$ cat src/rtl/dec_scan_if.sv
// Handshake bundle between a scan controller (master) and the dec_scan_sequencer (slave).
interface dec_scan_if #(
  parameter int SEL_W   = 3,
  parameter int DWELL_W = 8
);
  localparam int NCH = 1 << SEL_W;

  logic               start;
  logic               stop;
  logic               cont;
  logic [NCH-1:0]     mask;
  logic [DWELL_W-1:0] dwell;
  logic [SEL_W-1:0]   sel;
  logic               enable;
  logic               busy;
  logic               done;

  modport master (output start, stop, cont, mask, dwell,
                  input  sel, enable, busy, done);
  modport slave  (input  start, stop, cont, mask, dwell,
                  output sel, enable, busy, done);
endinterface

$ cat src/rtl/dec_scan_sequencer.sv
// Sweeps decoder8 select over a channel mask with per-channel dwell and
// break-before-make switching (OFF drops enable, SWITCH moves sel).
module dec_scan_sequencer #(
  parameter int SEL_W   = 3,
  parameter int DWELL_W = 8
) (
  input  logic      clk,
  input  logic      rst_n,
  dec_scan_if.slave bus
);
  localparam int NCH = 1 << SEL_W;

  typedef enum logic [1:0] {IDLE, ACTIVE, OFF, SWITCH} state_t;

  state_t             state_q, state_d;
  logic [SEL_W-1:0]   sel_q, sel_d;
  logic               en_q, en_d;
  logic               busy_q, busy_d;
  logic               done_q, done_d;
  logic               pend_q, pend_d;
  logic [DWELL_W-1:0] cnt_q, cnt_d;
  logic [NCH-1:0]     mask_q, mask_d;
  logic [DWELL_W-1:0] dwell_q, dwell_d;
  logic               cont_q, cont_d;

  // {found, index} of the lowest set bit of m at or above position from
  function automatic logic [SEL_W:0] lowest_from(input logic [NCH-1:0] m,
                                                 input logic [SEL_W:0] from);
    logic [SEL_W:0] r;
    r = '0;
    for (int i = NCH - 1; i >= 0; i--)
      if (m[i] && i >= int'(from)) r = {1'b1, i[SEL_W-1:0]};
    return r;
  endfunction

  logic [SEL_W:0] sel_inc, next_w, first_w, load_w;

  assign sel_inc = {1'b0, sel_q} + (SEL_W+1)'(1);
  assign next_w  = lowest_from(mask_q, sel_inc);
  assign first_w = lowest_from(mask_q, '0);
  assign load_w  = lowest_from(bus.mask, '0);

  always_comb begin
    state_d = state_q;
    sel_d   = sel_q;
    en_d    = en_q;
    busy_d  = busy_q;
    done_d  = 1'b0;
    pend_d  = pend_q;
    cnt_d   = cnt_q;
    mask_d  = mask_q;
    dwell_d = dwell_q;
    cont_d  = cont_q;

    if (busy_q && bus.stop) pend_d = 1'b1;

    case (state_q)
      IDLE: begin
        if (bus.start && !bus.stop) begin
          mask_d  = bus.mask;
          dwell_d = bus.dwell;
          cont_d  = bus.cont;
          if (bus.mask == '0) begin
            done_d = 1'b1;
          end else begin
            state_d = ACTIVE;
            sel_d   = load_w[SEL_W-1:0];
            en_d    = 1'b1;
            busy_d  = 1'b1;
            cnt_d   = bus.dwell;
          end
        end
      end
      ACTIVE: begin
        if (cnt_q == '0) begin
          state_d = OFF;
          en_d    = 1'b0;
          // done is registered, so the OFF-cycle decision is made here; a stop
          // arriving this cycle is already pending by the time OFF acts on it
          done_d  = !next_w[SEL_W] || pend_q || bus.stop;
        end else begin
          cnt_d = cnt_q - DWELL_W'(1);
        end
      end
      OFF: begin
        if (next_w[SEL_W] && !pend_q) begin
          state_d = SWITCH;
          sel_d   = next_w[SEL_W-1:0];
        end else if (!next_w[SEL_W] && cont_q && !pend_q) begin
          state_d = SWITCH;
          sel_d   = first_w[SEL_W-1:0];
        end else begin
          state_d = IDLE;
          busy_d  = 1'b0;
          pend_d  = 1'b0;
        end
      end
      SWITCH: begin
        state_d = ACTIVE;
        en_d    = 1'b1;
        cnt_d   = dwell_q;
      end
      default: state_d = IDLE;
    endcase
  end

  always_ff @(posedge clk or negedge rst_n) begin
    if (!rst_n) begin
      state_q <= IDLE;
      sel_q   <= '0;
      en_q    <= 1'b0;
      busy_q  <= 1'b0;
      done_q  <= 1'b0;
      pend_q  <= 1'b0;
      cnt_q   <= '0;
      mask_q  <= '0;
      dwell_q <= '0;
      cont_q  <= 1'b0;
    end else begin
      state_q <= state_d;
      sel_q   <= sel_d;
      en_q    <= en_d;
      busy_q  <= busy_d;
      done_q  <= done_d;
      pend_q  <= pend_d;
      cnt_q   <= cnt_d;
      mask_q  <= mask_d;
      dwell_q <= dwell_d;
      cont_q  <= cont_d;
    end
  end

  assign bus.sel    = sel_q;
  assign bus.enable = en_q;
  assign bus.busy   = busy_q;
  assign bus.done   = done_q;
endmodule

$ cat src/flat_wrapper.sv
// flat-port wrapper written by rule: the top's interface ports become plain ports
module dec_scan_sequencer_flat 
#(
  parameter int SEL_W   = 3,
  parameter int DWELL_W = 8
)
  (clk, rst_n, bus_start, bus_stop, bus_cont, bus_mask, bus_dwell, bus_sel, bus_enable, bus_busy, bus_done);
  dec_scan_if #(.SEL_W(SEL_W), .DWELL_W(DWELL_W)) bus_i ();
  input  logic clk;
  input  logic rst_n;
  input wire logic [$bits(bus_i.start)-1:0] bus_start;
  input wire logic [$bits(bus_i.stop)-1:0] bus_stop;
  input wire logic [$bits(bus_i.cont)-1:0] bus_cont;
  input wire logic [$bits(bus_i.mask)-1:0] bus_mask;
  input wire logic [$bits(bus_i.dwell)-1:0] bus_dwell;
  output wire logic [$bits(bus_i.sel)-1:0] bus_sel;
  output wire logic [$bits(bus_i.enable)-1:0] bus_enable;
  output wire logic [$bits(bus_i.busy)-1:0] bus_busy;
  output wire logic [$bits(bus_i.done)-1:0] bus_done;
  assign bus_i.start = bus_start;
  assign bus_i.stop = bus_stop;
  assign bus_i.cont = bus_cont;
  assign bus_i.mask = bus_mask;
  assign bus_i.dwell = bus_dwell;
  assign bus_sel = bus_i.sel;
  assign bus_enable = bus_i.enable;
  assign bus_busy = bus_i.busy;
  assign bus_done = bus_i.done;
  dec_scan_sequencer #(.SEL_W(SEL_W), .DWELL_W(DWELL_W)) u_core (.clk(clk), .rst_n(rst_n), .bus(bus_i));
endmodule
$ cat config.mk
export PLATFORM = asap7
export DESIGN_NAME = dec_scan_sequencer_flat
export DESIGN_NICKNAME = d
export VERILOG_FILES = /design/src/rtl/dec_scan_if.sv /design/src/rtl/dec_scan_sequencer.sv /design/src/flat_wrapper.sv
export SDC_FILE = /design/constraint.sdc
export NUM_CORES = 1
export LEC_CHECK = 0
export BUFFER_PORTS_ARGS = -buffer_cell BUFx4_ASAP7_75t_R
export CAP_MARGIN = 30
export CORE_ASPECT_RATIO = 0.6
export CORE_MARGIN = 1.2
export CORE_UTILIZATION = 40
export CORNER = BC
export DETAILED_ROUTE_END_ITERATION = 8
export SYNTH_ARGS = -nofsm -noshare
export SYNTH_HDL_FRONTEND = slang
export SYNTH_SLANG_ARGS = --single-unit
$ cat constraint.sdc
# times in ps, capacitances in fF
create_clock -name clk -period 264 [get_ports clk]
set_input_delay 39.6 -clock clk [delete_from_list [all_inputs] [get_ports clk]]
set_output_delay 39.6 -clock clk [all_outputs]
set_load 1 [all_outputs]
* Yosys cells after proc, flatten, opt, wreduce, memory -nomap -nowiden
Index checks and enable logic that the tools add are counted.
** Storage, ports and cells
- Register bits after elaboration :: 34
- Input port bits :: 21
- Output and inout port bits :: 6
** Cells by class
- Add/subtract/negate cells :: 2
- $lt $le $gt $ge :: 8
- Eq/ne operators :: 10
- Mux-type cells :: 54
- Reductions and logical operators :: 29
** Operators with widths (count)
- 3-bit two-way mux :: 20
- 4-bit two-way mux :: 8
- 8-bit two-way mux :: 3
- 8-bit case mux with 3 select lines :: 1
- 3-bit by 4-bit greater-or-equal comparator with 1-bit output (first input constant) :: 4
- 8-bit zero test :: 2
- 1-bit logical AND :: 13
- 1-bit two-way mux :: 12
- 4-bit AND reduction :: 3
- 2-bit two-way mux :: 5
- 1-bit by 4-bit greater-or-equal comparator with 1-bit output (first input constant) :: 2
- 2-bit by 4-bit greater-or-equal comparator with 1-bit output (first input constant) :: 2
- 2-bit inequality test (second input constant) :: 4
- 2-bit case mux with 4 select lines :: 1
- 8-bit by 1-bit subtractor with 8-bit output (second input constant) :: 1
- 3-bit case mux with 2 select lines :: 1
- 5-bit AND reduction :: 1
- 3-bit by 1-bit adder with 4-bit output (second input constant) :: 1
- 2-bit equality test (second input constant) :: 2
- 2-bit by 1-bit inequality test with 1-bit output (second input constant) :: 2
- 1-bit case mux with 2 select lines :: 2
- 1-bit zero test :: 3
- 3-bit by 1-bit inequality test with 1-bit output (second input constant) :: 1
- 1-bit case mux with 3 select lines :: 1
- other kinds (7) :: 8

* Logic depth before layout (Yosys ltp)
Gate-level depths: netlist of run 1.
- Depth after elaboration :: 17
- Depth in mapped cells :: 8

* Worst setup path before layout of run 1
Ideal clock, no wire load.
- Kind :: register to register
- Start :: register u_core.cnt_q[0]
- End :: register u_core.cnt_q[3]
- Arrival time :: 196.7 ps
- Slack :: 52.7 ps
- Cell stages (with the launch flop) :: 9
- Path buffers :: 2
- Cells stage by stage :: DFFASRHQNx1 > BUFx6f > AND4x2 > AND4x1 > AND3x4 > NOR2x2 > BUFx4f > OAI21x1 > AO21x2
** Between the ends
- Cells in the longest elaborated chain, start to end :: 3
** RTL lines
- start: declaration :: RTL line dec_scan_sequencer.sv:21 : logic [DWELL_W-1:0] cnt_q, cnt_d;
- start signal: assignment :: RTL line dec_scan_sequencer.sv:126 : cnt_q <= cnt_d;
- 8-bit by 1-bit subtractor with 8-bit output or 8-bit zero test (tied branches) :: RTL line dec_scan_sequencer.sv:82, dec_scan_sequencer.sv:75
- 8-bit two-way mux or 2-bit inequality test (tied branches)
- 8-bit case mux with 3 select lines or 4-bit AND reduction (tied branches)
Several ways; a longest one is shown, not always the timed one. The select of a mux whose other input is x is not followed.
A chain may end at the register's enable or synchronous reset.

* Worst setup path in the final report of run 1
- Start :: register u_core.cnt_q[1]
- End :: register u_core.cnt_q[6]
The elaborated chain is that of the path after synthesis.

==> metrics.txt, run 1 <==
run status complete, no violations; fill cell count approximately 430; Post-Syn Area per Cell 0.134 um2; Worst Path Arrival ~280 ps; WL final 664 um; maximum clock path buffer count 2; Fmax achieved between 4000 and 5000 MHz; Worst-path clk slew around 16 ps; DRT iter0 DRCs 51; Slew Viols, Final 0; ys async rst share 100%; max-cap violations 0; CTS H-tree lvls 2; GRT Total Usage about 6.4%; M3 wire len ~250 um; Critical R2R Capture u_core.cnt_q[6]; detail-routed via count per cell about 7; Hold-fix buffers, CTS 0; Crit path buffers/inverters 0; Hold Path Class in -> async; top cells by area, synth DFFASRHQNx1 (40%), AO21x1 (10%), NOR2x1 (7.8%); post-CTS setup buffers 0; worst path cell trace AND4x2 -> AND4x1 -> AND3x4 -> NOR2x2 -> OA211x2 -> AO21x2; drt pass-1 iters 3; die area roughly 130 um2; CP Class reg -> reg; row count 25; fin util between 40 and 50%; Ys Warns 1; Post-CTS Resized 0; most common cell after layout, fill and taps aside AO21x1; fin cells 350; latest clock arrival within the worst-skew pair a little over 40 ps; CTS Root Cell BUFx4; total congestion overflow 0; WHS between 7 and 8 ps; CTS tree done; number of global-route vias before repair 2,092; commonest non-fill, non-tap cells in the layout AO21x1 (38), DFFASRHQNx1 (34), TIEHIx1 (34), INVx1 (31), BUFx4 (31); Final setup viols 0; Syn Inst Count about 240; synth-to-layout area growth 17.9%; TritonCTS Buffers 5; Req. time, crit path approximately 300 ps; Post-synth top flop DFFASRHQNx1; Crit. End Element register; Routed wire per std cell approximately 1.9 um; Pwr Density between 30,000 and 40,000 nW/um2; M2 Wirelength 327 um; Mapped Area between 30 and 40 um2; Max rail drop VDD about 4.3 mV; Core Box Area slightly below 80 um2; r2r worst-path depth 6; Slew HR 74.9%; IO Pins 27; # DRC 0; DP HPWL roughly 500 um; TNS Setup 0 ps; M4 wire length a little under 80 um; largest net degree at the start of global routing 36; Yosys top cell area share 39.8%; storage element area ~13 um2; die span in y 9.37 um; Top Layer Used M5; Top delay family on crit path simple AND/OR/NAND/NOR gates; skew final ~2.8 ps; number of synthesized register bits 34; clock sinks 34; r2r startpoint u_core.cnt_q[1]; layout cell share with drive strength beyond 1 28.0%; Critical Path Start Type register; first-pass GRT wire length 1.07 mm; unrepaired setup endpoints after global routing no; n_diodes 0; initial core utilization about two fifths; post-synthesis sequential area ratio 39.8%; Post-Layout Inst Area 38.2 um2; GPL Wtd Cong between 0.5 and 0.6; CP max FO 16; fin crit period approximately 240 ps; vias post-DR ~2,500; multi-input logic area 16.8 um2; cell taking the most area after synthesis DFFASRHQNx1; Pleak 19.6 nW; # placed instances ~340; crit path max-delay cell type DFFASRHQNx1; Max stage delay on crit path 54 ps; Netlist cell types between 40 and 50; post-route ant nets 0; FF-to-FF setup slack approximately 24 ps; Area after DPL around 37 um2; endpoints failing hold 0; PortBufs 26; die width approximately 14 um; period utilisation layout between 90 and 100%; Final nets roughly 320; Worst Tran Pin Value approximately 80 ps
==> power by group <==
part / switching (mW) / leakage, nW / internal, mW
Clock: 0.0670 / 0.837 / 0.0962
Combinational: 0.243 / 14.8 / 0.318
Sequential: 0.114 / 4.01 / 0.329
==> worst register-to-register path, stage by stage (launching register included) <==
cell and delay [ps]:
DFFASRHQNx1 54, AND4x2 39, AND4x1 32, AND3x4 25, NOR2x2 24, OA211x2 45, AO21x2 18
==> final cells by class <==
type / instances / area share [%]
clock buffer: 7 / 2.56
inverter: 33 / 3.86
multi-input combinational: 161 / 44.0
sequential: 34 / 33.8
tap: 50 / 3.82
tie: 34 / 3.89
timing repair buffer: 31 / 8.09
==> cells in the mapped netlist (2+ instances only) <==
| library cell | instances |
|---|---|
| AND2x2 | 3 |
| AND3x1 | 7 |
| AND4x1 | 7 |
| AND4x2 | 2 |
| AO211x2 | 2 |
| AO21x1 | 38 |
| AO21x2 | 2 |
| AO221x1 | 3 |
| AO32x1 | 3 |
| AOI21x1 | 5 |
| BUFx2 | 8 |
| BUFx6f | 2 |
| DFFASRHQNx1 | 34 |
| INVx1 | 31 |
| INVx2 | 2 |
| NAND2x1 | 4 |
| NOR2x1 | 29 |
| OA211x2 | 9 |
| OA21x2 | 10 |
| OA31x2 | 2 |
| OAI21x1 | 5 |
| OR2x2 | 4 |
| OR2x4 | 2 |
| OR3x1 | 8 |
| OR4x1 | 3 |
==> worst max path at each step <==
| stage | startpoint | to | slack, ps | depth (start not counted) |
|---|---|---|---|---|
| 2_1_floorplan | u_core.cnt_q[0] | u_core.cnt_q[3] | 53 | 8 |
| 3_3_place_gp | u_core.cnt_q[1] | u_core.cnt_q[3] | 35 | 6 |
| 3_5_place_dp | u_core.cnt_q[1] | u_core.cnt_q[6] | 30 | 6 |
| 4_1_cts | u_core.cnt_q[1] | u_core.cnt_q[6] | 28 | 6 |
| 5_1_grt | u_core.cnt_q[1] | u_core.cnt_q[6] | 17 | 6 |
| 6_report | u_core.cnt_q[1] | u_core.cnt_q[6] | 24 | 6 |
==> metal layers <==
layer / up-vias / global-route usage [%]
M2: 1355 / 18.6
M7: - / 0
M3: 158 / 9.11
M5: 0 / 1.23
M1: 922 / -
M4: 16 / 2.40
M6: 0 / 0
==> through the flow <==
step                      power [mW]  setup slack (ps)
final                           1.17              23.6
after global routing            1.21              16.9
after CTS                       1.17              28.4
after detailed placement        1.00              30.4
after global placement          1.01              34.9
after floorplan                0.924              52.7
==> sequential cells by signal, indices dropped and copies added, names as in the netlist, 2 cells and up <==
signal and cells:
u_core.mask_q 8, u_core.state_q 2, u_core.dwell_q 8, u_core.cnt_q 8
u_core.bus.sel 3
==> cell families (layout without fill, tap and decap cells) <==
kind of cell | count (synthesis) | count (layout) | synth area share, %
other cells | 1 | 34 | 0.135
buf+inv | 46 | 71 | 8.19
compound gates | 85 | 85 | 29.2
simple gates | 74 | 74 | 21.7
flops | 34 | 34 | 39.8
xor+xnor | 2 | 2 | 0.990
(Power assumes the default switching activity.)
==> inputs of run 2 (changes only) <==
--- a/config.mk
+++ b/config.mk
@@ -8,7 +8,7 @@
 export BUFFER_PORTS_ARGS = -buffer_cell BUFx4_ASAP7_75t_R
 export CAP_MARGIN = 30
 export CORE_ASPECT_RATIO = 0.6
-export CORE_MARGIN = 1.2
+export CORE_MARGIN = 1
 export CORE_UTILIZATION = 40
 export CORNER = BC
 export DETAILED_ROUTE_END_ITERATION = 8
==> run 2 against run 1 <==
Against the previous run: critical path depth unchanged; global-route usage is 0.50 points higher; fmax grew 2.2%; highest routed layer unchanged.
==> metrics.txt, run 2 (synthesis gave the netlist of run 1 again) <==
worst path cell trace AND4x2 -> AND4x1 -> AND3x4 -> NOR2x2 -> OA211x2 -> AO21x2; fin crit period approximately 240 ps; Worst-path clk slew approximately 16 ps; cell-internal power 0.740 mW; CTS tree done; GPL Wtd Cong 0.537; latest clock arrival within the worst-skew pair ~41 ps; Final nets around 320; Critical Path Start Type register; CTS H-tree lvls 2; IO Pins 27; multi-input logic area ~17 um2; Worst Tran Pin Value 81.5 ps; DP HPWL about 480 um; r2r startpoint u_core.cnt_q[1]; Seq pwr share 38.2%; Core Box Area 78.0 um2; crit path max-delay cell type DFFASRHQNx1; combinational share of power 48.1%; detail-routed via count per cell 6.77; most common cell after layout, fill and taps aside AO21x1; Hold Path Class in -> async; clock sinks 34; layout cell share with drive strength beyond 1 about 28%; TNS Setup 0 ps; skew final roughly 2.3 ps; total congestion overflow 0; # DRC 0; drt pass-1 iters 3; CTS Root Cell BUFx4; Routed wire per std cell 1.85 um; Psw roughly 0.42 mW; die span in y 8.97 um; die area between 100 and 150 um2; die width 13.6 um; period utilisation layout between 80% and 90%; Worst Path Arrival 274 ps; Max stage delay on crit path about 55 ps; post-CTS setup buffers 0; Fmax achieved about 4300 MHz; first-pass GRT wire length 1.04 mm; vias post-DR between 2,000 and 2,500; Final setup viols 0; endpoints failing hold 0; row count 25; fin util around half; TritonCTS Buffers 5; Max rail drop VDD 4.82 mV; FF-to-FF setup slack between 20 and 30 ps; fill cell count ~440; synth-to-layout area growth 17.9%; Pleak a little under 20 nW; run status complete, no violations; Hold-fix buffers, CTS 0; CP Class reg -> reg; Critical R2R Capture u_core.cnt_q[3]; max-cap violations 0; maximum clock path buffer count 2; Pwr Density 30,400 nW/um2; PortBufs 26; Req. time, crit path roughly 300 ps; GRT Total Usage under 10%; Slew Viols, Final 0; Largest regs u_core.cnt_q x8, u_core.dwell_q x8, u_core.mask_q x8; post-route ant nets 0; switching power share of the total about 36%; Post-CTS Resized 0; initial core utilization slightly above 40%; Clock power frac about 14%; largest net degree at the start of global routing 36; WL final ~650 um; r2r worst-path depth 6; n_diodes 0; unrepaired setup endpoints after global routing no; number of global-route vias before repair ~2,100; commonest non-fill, non-tap cells in the layout AO21x1 (38), DFFASRHQNx1 (34), TIEHIx1 (34), INVx1 (31), BUFx4 (31); Slew HR approximately three quarters; Tot Pwr approximately 1.2 mW; storage element area 12.9 um2; Crit. End Element register; CP max FO 16; DRT iter0 DRCs 46
==> run 2: cell type report <==
class / count / share of cell area [%]
clock buffers: 8 / 2.60
inverters: 33 / 3.85
tie cells: 34 / 3.89
well taps: 50 / 3.82
multi-input cells: 161 / 44.0
repair buffers: 31 / 8.09
flip-flops and latches: 34 / 33.7
==> run 2: worst max path at each step <==
stage / startpoint / endpoint / slack (ps) / cells past startpoint
6_report: u_core.cnt_q[1] / u_core.cnt_q[3] / 29 / 6
5_1_grt: u_core.cnt_q[1] / u_core.cnt_q[3] / 23 / 6
4_1_cts: u_core.cnt_q[1] / u_core.cnt_q[6] / 30 / 6
3_5_place_dp: u_core.cnt_q[1] / u_core.cnt_q[3] / 31 / 6
3_3_place_gp: u_core.cnt_q[1] / u_core.cnt_q[6] / 35 / 6
2_1_floorplan: u_core.cnt_q[0] / u_core.cnt_q[3] / 53 / 8
==> run 2: metrics by stage <==
stage / instance area (um2) / hold WS (ps) / setup slack (ps) / instances
global route: 38.2 / 8.50 / 23.3 / 351
CTS: 38.2 / 8.52 / 29.8 / 351
finish: 38.2 / 8.39 / 28.8 / 351
global placement: 37.2 / 49.3 / 34.9 / 343
detailed placement: 37.2 / 48.9 / 31.3 / 343
floorplan: 33.8 / 22.7 / 52.7 / 275
==> run 2: critical path: cells and delay by family, from the launching register on <==
kind	cells	cell delay [ps]
flip-flops	1	55
AO/OA/AOI/OAI	2	56
AND/OR/NAND/NOR	4	118
==> run 2: power by group through the flow <==
| stage | sequential (mW) | clock, mW | combinational, mW |
|---|---|---|---|
| 2_1_floorplan | 0.417 | 0 | 0.508 |
| 3_3_place_gp | 0.448 | 0 | 0.558 |
| 3_5_place_dp | 0.446 | 0 | 0.558 |
| 4_1_cts | 0.442 | 0.162 | 0.559 |
| 5_1_grt | 0.449 | 0.167 | 0.584 |
| 6_report | 0.443 | 0.160 | 0.558 |
==> run 2: per-layer routing <==
metal  routed length, um  share of wire, %  GRT usage [%]
M7                     0                 0              0
M5                    15               2.3           1.68
M3                   244                38           10.1
M2                   324                50           19.5
M4                    63               9.7           2.63
M6                     0                 0              0
